## config.mk

```make
export PLATFORM = asap7
export DESIGN_NAME = seq_mul_digit
export DESIGN_NICKNAME = d
export VERILOG_FILES = /design/src/rtl/seq_mul_pkg.sv /design/src/rtl/digit_mul_2x2.sv /design/src/rtl/seq_mul_digit.sv
export SDC_FILE = /design/constraint.sdc
export NUM_CORES = 1
export LEC_CHECK = 0
export ABC_AREA = 1
export BUFFER_PORTS_ARGS = -buffer_cell BUFx2_ASAP7_75t_R
export CAP_MARGIN = 20
export CORE_ASPECT_RATIO = 1.25
export CORE_MARGIN = 1.5
export CORE_UTILIZATION = 50
export CORNER = BC
export DETAILED_ROUTE_END_ITERATION = 10
export PLACE_DENSITY = 0.7
export SLEW_MARGIN = 20
export SYNTH_ARGS = -nofsm -noshare
export SYNTH_HDL_FRONTEND = slang
export SYNTH_SLANG_ARGS = --single-unit
```

## constraint.sdc

```tcl
# times in ps, capacitances in fF
create_clock -name clk -period 730 [get_ports clk]
set_input_delay 73 -clock clk [delete_from_list [all_inputs] [get_ports clk]]
set_output_delay 73 -clock clk [all_outputs]
set_load 1 [all_outputs]
```

## src/rtl/seq_mul_pkg.sv

```systemverilog
// Shared types and helpers for the digit-serial multiplier.
//   SEQ_MUL_N_DEFAULT : default operand width
//   state_t           : control FSM encoding (IDLE, RUN, HOLD)
//   idx_width()       : bit width of a digit index for an N-bit operand
package seq_mul_pkg;

  localparam int unsigned SEQ_MUL_N_DEFAULT = 8;

  typedef enum logic [1:0] {
    S_IDLE = 2'd0,
    S_RUN  = 2'd1,
    S_HOLD = 2'd2
  } state_t;

  // clog2 of the digit count, never narrower than one bit
  function automatic int unsigned idx_width(input int unsigned n);
    int unsigned d;
    d = n / 2;
    return (d <= 2) ? 1 : $clog2(d);
  endfunction

endpackage

```

## src/rtl/digit_mul_2x2.sv

```systemverilog
// Combinational 2-bit x 2-bit unsigned multiplier.
//   x, y : 2-bit digits
//   p    : 4-bit product (max 9)
module digit_mul_2x2 (
  input  logic [1:0] x,
  input  logic [1:0] y,
  output logic [3:0] p
);

  logic pp00, pp01, pp10, pp11;
  logic c1;

  // partial products
  assign pp00 = x[0] & y[0];
  assign pp01 = x[1] & y[0];
  assign pp10 = x[0] & y[1];
  assign pp11 = x[1] & y[1];

  // half-adder on the weight-2 column, then half-adder into weight 4
  assign p[0] = pp00;
  assign p[1] = pp01 ^ pp10;
  assign c1   = pp01 & pp10;
  assign p[2] = pp11 ^ c1;
  assign p[3] = pp11 & c1;

endmodule

```

## src/rtl/seq_mul_digit.sv

```systemverilog
// Sequential N x N unsigned multiplier, one 2x2 digit product per clock.
//   clk, rst           : clock, asynchronous active-high reset
//   in_valid, in_ready : operand handshake (a, b accepted in IDLE)
//   a, b               : N-bit unsigned operands
//   out_valid,out_ready: result handshake (held in HOLD)
//   out                : 2N-bit product, stable until the next completion
module seq_mul_digit
  import seq_mul_pkg::*;
#(
  parameter int unsigned N = SEQ_MUL_N_DEFAULT
) (
  input  logic           clk,
  input  logic           rst,
  input  logic           in_valid,
  output logic           in_ready,
  input  logic [N-1:0]   a,
  input  logic [N-1:0]   b,
  output logic           out_valid,
  input  logic           out_ready,
  output logic [2*N-1:0] out
);

  localparam int unsigned D  = N / 2;
  localparam int unsigned IW = idx_width(N);
  localparam int unsigned AW = 2 * N;

  state_t          state;
  logic [N-1:0]    a_q, b_q;
  logic [AW-1:0]   acc;
  logic [IW-1:0]   i, j;

  logic [1:0]      a_dig, b_dig;
  logic [3:0]      p;
  logic [IW:0]     ij;
  logic [AW-1:0]   acc_nxt;
  logic            j_last, i_last;

  // current digit pair; i walks a, j walks b
  assign a_dig = a_q[{i, 1'b0} +: 2];
  assign b_dig = b_q[{j, 1'b0} +: 2];

  digit_mul_2x2 u_dmul (
    .x (a_dig),
    .y (b_dig),
    .p (p)
  );

  // weight of the digit product is 4^(i+j)
  always_comb begin
    ij      = (IW + 1)'(i) + (IW + 1)'(j);
    acc_nxt = acc + (AW'(p) << {ij, 1'b0});
    j_last  = (j == IW'(D - 1));
    i_last  = (i == IW'(D - 1));
  end

  // control FSM, counters and accumulator
  always_ff @(posedge clk or posedge rst) begin
    if (rst) begin
      state     <= S_IDLE;
      in_ready  <= 1'b1;
      out_valid <= 1'b0;
      out       <= '0;
      acc       <= '0;
      a_q       <= '0;
      b_q       <= '0;
      i         <= '0;
      j         <= '0;
    end else begin
      case (state)
        S_IDLE: begin
          if (in_valid && in_ready) begin
            a_q      <= a;
            b_q      <= b;
            acc      <= '0;
            i        <= '0;
            j        <= '0;
            in_ready <= 1'b0;
            state    <= S_RUN;
          end
        end
        S_RUN: begin
          acc <= acc_nxt;
          if (j_last) begin
            j <= '0;
            i <= i_last ? '0 : i + IW'(1);
          end else begin
            j <= j + IW'(1);
          end
          // final digit pair: publish the completed sum
          if (i_last && j_last) begin
            out       <= acc_nxt;
            out_valid <= 1'b1;
            state     <= S_HOLD;
          end
        end
        S_HOLD: begin
          if (out_ready) begin
            out_valid <= 1'b0;
            in_ready  <= 1'b1;
            state     <= S_IDLE;
          end
        end
        default: begin
          state     <= S_IDLE;
          in_ready  <= 1'b1;
          out_valid <= 1'b0;
        end
      endcase
    end
  end

endmodule

```

* Word-level counts from Yosys, hierarchy flattened
Index checks and enable logic that the tools add are counted.
Word-level totals: bits in registers 56, latch bits 0, memory bits (writable) 0, bits in read-only memories 0, memories 0
Operators by class: add/sub/neg operators 4, multiply operators 0, div/mod/pow operators 0, $lt $le $gt $ge 0, equal/unequal tests 8, shift-type cells 3, mux-type cells 18, bitwise gates (word level) 10, reduce and logical (&&, ||, !) cells 11
Operator list (count):
- $pmux 16 s2 | 1
- $add 16x16->16 | 1
- $mux 16 | 1
- $shiftx 8x4->2 | 2
- $shl 4x4->16 | 1
- $mux 2 | 7
- $reduce_and 3->1 | 4
- $ne 2x2->1 const B | 4
- $pmux 2 s2 | 2
- $and 1x1->1 | 6
- $eq 2x2->1 const B | 3
- $pmux 1 s3 | 2
- $pmux 2 s3 | 1
- $reduce_and 2->1 | 3
- $add 2x1->2 const B | 2
- $mux 1 | 4
- $add 2x2->3 | 1
- $eq 2x1->1 const B | 1
- $logic_and 1x1->1 | 2
- $logic_not 2->1 | 1
- $not 1->1 | 2
- $reduce_bool 2->1 | 1
- $xor 1x1->1 | 2

* Longest topological paths before layout
Gate-level depths: netlist of run 1.
depth in word-level cells 7, gate-level depth with buffers 21, depth with buffers taken out 19

* Cells and area by module
From an unflattened synthesis of run 1, not the netlist that was laid out.
Unflattened totals: cells, all modules 483, area total of the unflattened synthesis 61.863 sq um
By module, submodules not included:
- seq_mul_digit | instances 1, cells each 475, area each 60.915 sq um, seq. area each 21.228 sq um
- digit_mul_2x2 | instances 1, cells each 8, area each 0.948 sq um, seq. area each 0.000 sq um

* Worst setup path after synthesis of run 1
OpenSTA, ideal clock, no wires.
kind reg-to-reg, start register j[0], end register acc[12], library setup time 15.4 ps, data arrival time 326.0 ps, required time 714.6 ps, slack 388.6 ps, stages on the path, launching flop included 20, buffers on the path 2, cells stage by stage DFFASRHQNx1 > BUFx6f > INVx2 > NAND2x1 > FAx1 > BUFx4f > INVx2 > AO21x1 > INVx1 > NAND2x1 > XOR2x2 > INVx1 > NOR2x2 > INVx2 > NOR2x2 > NAND3x1 > INVx1 > OAI21x1 > NAND2x1 > OAI21x1
Between the ends: longest elaborated chain between the ends 7, elaborated cells between the ends (all ways) 13, those cells by class add/sub: 2; shift: 2; mux: 1; bitwise: 8
Ends and longest elaborated chain:
- start: declaration | RTL line seq_mul_digit.sv:30 | logic [IW-1:0] i, j;
- start signal: assignment | RTL line seq_mul_digit.sv:87 | j <= j + IW'(1);
- $shiftx 8x4->2 | RTL line seq_mul_digit.sv:40 | assign b_dig = b_q[{j, 1'b0} +: 2];
- $and 1x1->1, on equally long branches | RTL line digit_mul_2x2.sv:15, digit_mul_2x2.sv:16
- $and 1x1->1 | RTL line digit_mul_2x2.sv:22 | assign c1 = pp01 & pp10;
- $xor 1x1->1 / $and 1x1->1 (equally long branches) | RTL line digit_mul_2x2.sv:23, digit_mul_2x2.sv:24
- $shl 4x4->16 * | RTL line seq_mul_digit.sv:51 | acc_nxt = acc + (AW'(p) << {ij, 1'b0});
- $add 16x16->16 * | RTL line seq_mul_digit.sv:51
- $pmux 16 s2 * | RTL line seq_mul_digit.sv:69 | case (state)
- end signal: assignment | RTL line seq_mul_digit.sv:82 | acc <= acc_nxt;
- end: declaration | RTL line seq_mul_digit.sv:29 | logic [AW-1:0] acc;
Every way passes the cells marked *; elsewhere a longest branch is shown, timed or not. A chain may end at the register's enable or synchronous reset.

* Worst setup path after layout of run 1
start register j[0], end register acc[14]
Same word-level chain as after synthesis.

==> metrics.txt, run 1 <==
status=finished, final reports clean; hold path cells=2; DPL Wire Length=a little over 1 mm; largest net degree at the start of global routing=57; Worst Path Buf+Inv=5; Skew-Pair Late Insertion Delay=46 ps; via count=between 4000 and 5000; DIE WIDTH=13.4 um; ant diodes=0; Max Root-Sink Buffers=2; 1st-pass router iterations=2; CTS root buffer=BUFx4; Setup crit end kind=register; cells on worst reg2reg path=17; Synth area leaders=DFFASRHQNx1, NOR2x1, AOI21x1; total track usage=~7.3%; critical path's largest stage delay=approximately 130 ps; average wire per standard cell=about 1.8 um; Core Area=132 um^2; Synth area leader=DFFASRHQNx1; slowest CP cell=FAx1; wirelength, routed=between 1 and 1.5 mm; pre-CTS worst setup slack=about 220 ps; Syn. warnings=1; drc violations=0; library cells used by synthesis=36; RSZ-0062 raised after global routing=false; grt ovf=0; vias in the first global route=between 4000 and 5000; area delta synth->final=10.5%; leak pwr=about 38 nW; Initial Utilization=roughly half; Die Y=16.0 um; flop2flop setup slack=between 200 and 250 ps; average cell area after synthesis=~0.13 um^2; Slew headroom=a little over a quarter; CP required=762 ps; Slew Limit Fails=0; # hold bufs at CTS=0; number of cells on the critical path=17; area fraction of the dominant cell type after synthesis=between 30% and 40%; GP Congestion=roughly 0.57; Reg clk slew, reported paths=24 ps; CP Launch Type=register; ratio of cells with drive above 1 in the final layout=20.7%; IO Pins=38; delay-heaviest family, CP=adder cells; CP Max Fanout=14; Seq/Total Area, Yosys=between 30% and 40%; Die ar.=214 um^2; max_cap viols=0; f_max=slightly below 2000 MHz; fin crit share=69.9%; number of port buffers=37; Hold Crit Class=input port to register; CTS sink cnt=56; clk_skew=around 4.6 ps; synthesized cell area=~68 um^2; critical path type=register to register; final core occ=between 50% and 60%; Final Setup Violations=0; Least-Margin Pin Slew=approximately 230 ps; post-CTS setup buffer count=0; Rows=47; number of CTS-inserted buffers=5; crit-path cells=INVx2 -> NAND2x1 -> FAx1 -> BUFx3 -> INVx2 -> NAND3x1 -> NOR2x1 -> INVx1 -> FAx1 -> INVx1 -> NOR3x1 -> OAI21x1 -> OAI21x1 -> NAND2x1 -> NAND3x1 -> NAND2x1 -> OAI21x1; setup ws final=around 220 ps; arrival time worst endpoint=between 500 and 600 ps; vias per cell=approximately 6.1; global-route wire length before repair=2.06 mm; Post-CTS Resized=0; CTS tree=built; setup TNS=0 ps; Hold Violations, Final=0; VDD IR max=around 3800 uV; Nets=between 600 and 700; Tmin final=a little over 500 ps; H-tree depth=2; Syn Inst Count=~520; drt initial violations=48; Pwr per Cell Area=13700 mW/mm^2; flops & latches, synth=56; antenna viol nets, final=0
-- registers in the layout, indices dropped and copies added (netlist names) --
name / flops
j: 2
out_valid: 1
in_ready: 1
a_q: 8
out: 16
b_q: 8
i: 2
state: 2
acc: 16
-- cell usage after synthesis, drive strengths merged --
| library cell | count |
|---|---|
| AOI21 | 42 |
| OR2 | 1 |
| AND3 | 8 |
| NOR2 | 96 |
| OR4 | 1 |
| NOR3 | 5 |
| AND2 | 10 |
| NAND2 | 62 |
| FA | 2 |
| DFFASRHQN | 56 |
| BUF | 16 |
| AO31 | 1 |
| XOR2 | 22 |
| XNOR2 | 1 |
| OA21 | 2 |
| OAI21 | 42 |
| AND4 | 1 |
| NAND3 | 16 |
| TIEHI | 1 |
| AO21 | 35 |
| OAI22 | 6 |
| INV | 89 |
| AO32 | 6 |
| MAJ | 3 |
-- worst reg2reg max path, stage delays in order (launching register included) --
cell,delay [ps]
DFFASRHQNx1,88
INVx2,36
NAND2x1,13
FAx1,129
BUFx3,31
INVx2,20
NAND3x1,20
NOR2x1,11
INVx1,14
FAx1,32
INVx1,14
NOR3x1,13
OAI21x1,12
OAI21x1,18
NAND2x1,12
NAND3x1,11
NAND2x1,12
OAI21x1,10
-- report_power, final --
group | internal [mW] | switching (mW) | total [mW]
Combinational | 0.257 | 0.460 | 0.717
Clock | 0.0254 | 0.0372 | 0.0627
Sequential | 0.182 | 0.0566 | 0.239
Total | 0.464 | 0.554 | 1.02
-- cell usage in the layout (no fill, tap or decap), drive strengths merged --
cell type | synthesis | layout
OAI21 | 42 | 42
DFFASRHQN | 56 | 56
MAJ | 3 | 3
AO31 | 1 | 1
TIEHI | 1 | 56
XNOR2 | 1 | 1
AND4 | 1 | 1
NAND2 | 62 | 62
AND3 | 8 | 8
AOI21 | 42 | 42
NOR2 | 96 | 96
OAI22 | 6 | 6
FA | 2 | 2
OR4 | 1 | 1
AO32 | 6 | 6
NOR3 | 5 | 5
XOR2 | 22 | 22
AO21 | 35 | 35
INV | 89 | 90
BUF | 16 | 46
OR2 | 1 | 1
NAND3 | 16 | 16
AND2 | 10 | 10
OA21 | 2 | 2
-- layout make-up --
| type | instances | area (um^2) |
|---|---|---|
| tie | 56 | 2.45 |
| inverter | 89 | 4.27 |
| fill | 733 | 57.0 |
| clock buffer | 7 | 0.758 |
| tap | 94 | 2.74 |
| clock inverter | 1 | 0.0875 |
| multi-input combinational | 362 | 40.2 |
| timing repair buffer | 39 | 2.87 |
| sequential | 56 | 21.2 |
-- cells by family (layout without fill, tap and decap cells) --
| logic type | after synthesis | count (layout) | share of synthesized area (%) |
|---|---|---|---|
| AO/OA/AOI/OAI | 134 | 134 | 22.0 |
| XOR/XNOR | 23 | 23 | 5.51 |
| adder cells (fa/ha/maj) | 5 | 5 | 1.19 |
| buffers and inverters | 105 | 136 | 8.96 |
| flip-flops | 56 | 56 | 31.4 |
| other | 1 | 56 | 0.0648 |
| AND/OR/NAND/NOR | 200 | 200 | 30.8 |
-- worst paths after layout --
kind,startpoint,end
min in group asynchronous,rst,out_valid
hold reg to reg,acc[8],acc[8]
setup reg to reg,j[0],acc[14]
max in group asynchronous,rst,in_ready
hold / removal,b[1],b_q[1]
setup / recovery,j[0],acc[14]
-- per-layer routing --
layer  wire length (um)  GRT usage [%]  part of all wire, %
M6                    0              0                    0
M7                    0              0                    0
M3                  717           16.8                   57
M2                  449           14.7                   36
M4                   51           1.33                  4.1
M5                   31           1.76                  2.5
-- metrics by stage --
stage	cell area, um^2	instances	power (mW)	hold slack (ps)
6_report	74.6	704	1.02	37.2
5_1_grt	74.6	704	1.06	35.0
4_1_cts	74.6	704	1.02	36.4
3_5_place_dp	73.7	696	0.961	42.5
3_3_place_gp	73.7	696	0.953	42.2
2_1_floorplan	69.9	579	0.901	40.2
No activity file was read; power rests on OpenSTA's default activity.
==> run 2, diff against run 1 <==
--- a/config.mk
+++ b/config.mk
@@ -5,7 +5,7 @@
 export SDC_FILE = /design/constraint.sdc
 export NUM_CORES = 1
 export LEC_CHECK = 0
-export ABC_AREA = 1
+export ABC_AREA = 0
 export BUFFER_PORTS_ARGS = -buffer_cell BUFx2_ASAP7_75t_R
 export CAP_MARGIN = 20
 export CORE_ASPECT_RATIO = 1.25
@@ -13,7 +13,7 @@
 export CORE_UTILIZATION = 50
 export CORNER = BC
 export DETAILED_ROUTE_END_ITERATION = 10
-export PLACE_DENSITY = 0.7
+export PLACE_DENSITY = 0.73
 export SLEW_MARGIN = 20
 export SYNTH_ARGS = -nofsm -noshare
 export SYNTH_HDL_FRONTEND = slang
==> constraint.sdc (replaced) <==
# times in ps, capacitances in fF
create_clock -name clk -period 428 [get_ports clk]
set_input_delay 42.8 -clock clk [delete_from_list [all_inputs] [get_ports clk]]
set_output_delay 42.8 -clock clk [all_outputs]
set_load 1 [all_outputs]
==> run 2 against run 1 <==
Compared with the run above: synthesized cell count down 17%; area after synthesis down 9.9%; global-route usage about the same; sequential share of layout area up 2.4 points; routed wire length down 8.9%; register-to-register slack worse by 200 ps; critical path type unchanged; highest routed layer unchanged.
==> metrics.txt, run 2 <==
Initial Utilization=50.9% (-0.39 points); setup ws final=22.3 ps (-197 ps); total track usage=7.22% (-0.033 points); commonest cells in the netlist=DFFASRHQNx1, INVx1, NAND2x1; CTS tree=built; wirelength, routed=1.14 mm (-8.9%); DPL Wire Length=894 um (-14%); Rows=45 (-4.3%); CP required=461 ps (-300 ps); number of port buffers=37 (unchanged); Reg clk slew, reported paths=24 ps (about the same); fin crit share=94.8% (+25 points); via count=4267 (-0.81%); Slew Limit Fails=0 (unchanged); flops & latches, synth=56 (unchanged); library cells used by synthesis=44 (+22%); Core Area=119 um^2 (-9.2%); Die ar.=197 um^2 (-7.9%); worst hold slack=8.59 ps (-28.6 ps); grt ovf=0 (unchanged); Nets=548 (-13%); Max Root-Sink Buffers=2 (unchanged); Setup crit end kind=register; number of CTS-inserted buffers=5 (unchanged); setup TNS=0 ps (unchanged); Slew headroom=44.6% (+18 points); average wire per standard cell=1.85 um (+4.0%); area delta synth->final=13.1%; 1st-pass router iterations=4 (+2); ant diodes=0 (unchanged); design area=68.8 um^2 (-7.8%); GP Congestion=0.563 (-1.5%); CP Max Fanout=9 (-5); Tmin final=406 ps (-105 ps); status=finished, final reports clean; top_reg_cell synth=DFFASRHQNx1; Syn Inst Count=436 (-17%); clk_skew=3.93 ps (-0.653 ps); DIE WIDTH=12.9 um (-4.0%); Seq/Total Area, Yosys=34.9% (+3.5 points); CP Launch Type=register; Fillers=654 (-11%); Die Y=15.3 um (-4.1%); ys async rst share=100% (unchanged); average cell area after synthesis=0.139 um^2 (+8.2%); Final Setup Violations=0 (unchanged); Post-CTS Resized=0 (unchanged); H-tree depth=2 (unchanged); Syn. warnings=1 (unchanged); antenna viol nets, final=0 (unchanged); global-route wire length before repair=1.89 mm (-8.2%); Synth area leaders=DFFASRHQNx1, XNOR2x2, OA21x2; commonest non-fill, non-tap cells in the layout=DFFASRHQNx1, TIEHIx1, INVx1; max_cap viols=0 (unchanged); arrival time worst endpoint=439 ps (-103 ps); ratio of cells with drive above 1 in the final layout=35.5% (+15 points); area fraction of the dominant cell type after synthesis=34.9% (+3.5 points); critical path type=register to register; CTS sink cnt=56 (unchanged); vias in the first global route=3977 (-5.5%); Hold Violations, Final=0 (unchanged); drt initial violations=104 (+120%); CTS root buffer=BUFx4; drc violations=0 (unchanged); Top Registers=acc: 16 flops, out: 16 flops; synthesized cell area=60.8 um^2 (-9.9%); Hold Crit Class=input port to register; post-CTS setup buffer count=0 (unchanged); most frequent cell after synthesis=DFFASRHQNx1; Synth area leader=DFFASRHQNx1; pre-CTS worst setup slack=26.1 ps (-196 ps); f_max=2460 MHz (+26%); Post-DP Area=67.7 um^2 (-8.2%); Least-Margin Pin Slew=177 ps (-56.6 ps); Skew-Pair Late Insertion Delay=46 ps (about the same); RSZ-0062 raised after global routing=false; largest net degree at the start of global routing=37 (-35%); # hold bufs at CTS=0 (unchanged); vias per cell=6.92 (+13%); IO Pins=38 (unchanged)
-- run 2: changes by cell type in the layout (fill, tap and decap cells not counted), sizes merged, moves of 18 or more --
cell / change
OA21: +33
XNOR2: +23
XOR2: -18
AO32: +18
NAND2: -23
AND2: +21
AOI21: -38
NOR2: -82
OAI21: -37
INV: -34
-- run 2: layout make-up --
cell class | count | area, um^2 | area share [%]
multi-input combinational | 309 | 35.7 | 51.9
tap | 90 | 2.62 | 3.82
clock buffer | 7 | 0.977 | 1.42
inverter | 55 | 2.49 | 3.63
sequential | 56 | 21.2 | 30.9
clock inverter | 1 | 0.102 | 0.148
tie | 56 | 2.45 | 3.56
timing repair buffer | 43 | 3.22 | 4.69
-- run 2: worst paths after layout --
kind,start,end,slack [ps],depth (start not counted)
hold / removal,a[5],a_q[5],9,2
hold reg to reg,b_q[1],b_q[1],49,2
setup / recovery,i[1],acc[10],22,14
min in group asynchronous,rst,a_q[3],35,2
max in group asynchronous,rst,out[6],304,3
setup reg to reg,i[1],acc[10],22,14
-- run 2: cells by family after synthesis --
family	count (synthesis)	share of synthesized area, %
AOI/OAI and AO/OA	133	27.8
xor gates and xnor gates	28	7.43
adders and majority gates	9	2.18
buffers and inverters	70	6.38
DFF	56	34.9
other	1	0.0719
and+or+nand+nor	139	21.2
-- run 2: critical path, stage by stage, from the launching register on --
cell and delay (ps):
DFFASRHQNx1 71, AND2x2 28, AO211x2 23, AOI22x1 23, XNOR2x2 39, OR3x1 27, FAx1 22, INVx1 16
MAJx2 23, AOI21x1 12, OA22x2 19, OA21x2 20, AO21x2 23, XOR2x2 27, AO32x1 18
-- run 2: per-stage QoR --
step	util, %	cells
2_1_floorplan	-	491
3_3_place_gp	56.7	609
3_5_place_dp	56.7	609
4_1_cts	57.6	617
5_1_grt	57.6	617
6_report	57.6	617
-- run 2: layer usage --
metal	global-route usage, %	wire length, um	vias to the layer above
M7	0	0	-
M6	0	0	0
M5	1.75	25	0
M4	1.78	76	25
M3	16.5	621	176
M2	14.6	415	2409
M1	-	-	1657
Power of run 2 is not shown: default switching activity piles up to over one toggle a cycle in this logic, so the estimate is an artifact.
==> run 3, diff against run 2 <==
--- a/config.mk
+++ b/config.mk
@@ -8,12 +8,16 @@
 export ABC_AREA = 0
 export BUFFER_PORTS_ARGS = -buffer_cell BUFx2_ASAP7_75t_R
 export CAP_MARGIN = 20
+export CELL_PAD_IN_SITES_DETAIL_PLACEMENT = 0
+export CELL_PAD_IN_SITES_GLOBAL_PLACEMENT = 2
 export CORE_ASPECT_RATIO = 1.25
 export CORE_MARGIN = 1.5
-export CORE_UTILIZATION = 50
+export CORE_UTILIZATION = 37
 export CORNER = BC
 export DETAILED_ROUTE_END_ITERATION = 10
-export PLACE_DENSITY = 0.73
+export PLACE_DENSITY_LB_ADDON = 0.1
+export RECOVER_POWER = 100
+export SKIP_CTS_REPAIR_TIMING = 1
 export SLEW_MARGIN = 20
 export SYNTH_ARGS = -nofsm -noshare
 export SYNTH_HDL_FRONTEND = slang
==> run 3 against run 2 <==
Compared with the run above: flip-flop and latch count stayed put; critical path depth fell by 2; utilization decreased by 15 points; worst setup slack got worse by 9.2 ps; via count fell by 0.35%; non-clock buffer count is 1 higher; die area grew 27%; routed wire length grew 15%; largest cell class unchanged.
==> metrics.txt, run 3 (same netlist as run 2, synthesis figures left out) <==
ratio of cells with drive above 1 in the final layout=35.4% (-0.067 points); CTS sink cnt=56 (unchanged); fin crit share=97.0% (+2.2 points); hold wc startpoint=a[7]; DIE WIDTH=14.5 um (+12%); via count=4252 (-0.35%); Least-Margin Pin Slew=167 ps (-10.6 ps); DPL Wire Length=1.01 mm (+13%); CP required=462 ps (about the same); grt ovf=0 (unchanged); Final Setup Violations=0 (unchanged); GP Congestion=0.539 (-4.1%); IO Pins=38 (unchanged); RSZ-0062 raised after global routing=false; Hold Crit Class=input port to register; number of CTS-inserted buffers=5 (unchanged); global-route wire length before repair=2.09 mm (+10%); clk_skew=3.47 ps (-0.464 ps); commonest non-fill, non-tap cells in the layout=DFFASRHQNx1, TIEHIx1, INVx1; hold path cells=2 (unchanged); largest net degree at the start of global routing=37 (unchanged); setup TNS=0 ps (unchanged); Die ar.=251 um^2 (+27%); 1st-pass router iterations=4 (unchanged); H-tree depth=2 (unchanged); Top Layer Used=M5; CP Launch Type=register; number of port buffers=37 (unchanged); Worst Hold End=a_q[7]; f_max=2410 MHz (-2.2%); CTS tree=built; vias in the first global route=3961 (-0.40%); Slew Limit Fails=0 (unchanged); ant diodes=0 (unchanged); Setup crit end kind=register; drc violations=0 (unchanged); r2r startpoint=j[1]; critical path type=register to register; drt initial violations=69 (-34%); wirelength, routed=1.31 mm (+15%); Max Root-Sink Buffers=2 (unchanged); vias per cell=6.73 (-2.7%); Die Y=17.3 um (+13%); Hold Violations, Final=0 (unchanged); status=finished, final reports clean; cells on worst reg2reg path=12 (-2); R2R Path End=acc[15]; Rows=52 (+16%); Skew-Pair Late Insertion Delay=47 ps (+2 ps); Nets=549 (+0.18%); area delta synth->final=13.5%; antenna viol nets, final=0 (unchanged); arrival time worst endpoint=449 ps (+9 ps); WL M2=520 um (+25%); Reg clk slew, reported paths=25 ps (about the same); Core Area=161 um^2 (+35%); Slew headroom=47.9% (+3.3 points); average wire per standard cell=2.08 um (+12%); M4 WL=52 um (-32%); Initial Utilization=37.8% (-13 points); DR WL M3=717 um (+15%); CTS root buffer=BUFx4; CP Max Fanout=9 (unchanged); Top Registers=acc: 16 flops, out: 16 flops; total track usage=6.41% (-0.81 points); flop2flop setup slack=13 ps (-9 ps); max_cap viols=0 (unchanged); Tmin final=415 ps (+9.21 ps)
[run 3: changes by cell type in the layout (fill, tap and decap cells not counted), sizes merged]
cell,change
INV,+1
[run 3: worst max-delay path, stage by stage (launching register included)]
cell and delay [ps]:
DFFASRHQNx1 68, INVx1 38, AO211x2 37, AOI22x1 20, XNOR2x2 23, BUFx2 22, OA211x2 25, OR5x1 43
OR5x1 37, AO211x2 22, NAND2x2 12, AO211x2 26, AO32x2 21
[run 3: worst max path at each step]
stage,cells past startpoint,endpoint,startpoint,slack (ps)
2_1_floorplan,16,acc[10],j[0],0.3
3_3_place_gp,14,acc[10],i[1],27
3_5_place_dp,14,acc[10],i[1],20
4_1_cts,14,acc[10],i[1],16
5_1_grt,14,acc[10],i[1],1
6_report,12,acc[15],j[1],13
[run 3: through the flow]
stage               utilization, %  instance area [um^2]  hold WS (ps)  cells  worst slack, ps
finish                        42.9                  69.0          6.98    632             13.0
global route                  42.9                  69.0          4.05    632             1.29
CTS                           43.0                  69.1          6.09    632             16.1
detailed placement            42.5                  68.2          47.6    624             20.2
global placement              42.5                  68.2          47.4    624             26.9
floorplan                        -                  63.2          45.8    491            0.256
[run 3: layout make-up]
class	count	area [um^2]
Clock buffer	6	0.744
Inverter	55	2.48
Fill cell	847	91.7
Tie cell	56	2.45
Tap cell	104	3.03
Sequential cell	56	21.2
Multi-Input combinational cell	309	35.7
Timing Repair Buffer	44	3.27
Clock inverter	2	0.160
[run 3: layer usage]
metal  global-route usage [%]  vias up
M1                          -     1659
M2                       13.5     2438
M3                       14.5      130
M4                       1.60       25
M5                       1.24        0
M6                          0        0
M7                          0        -
Power of run 3 is left out for the same reason.
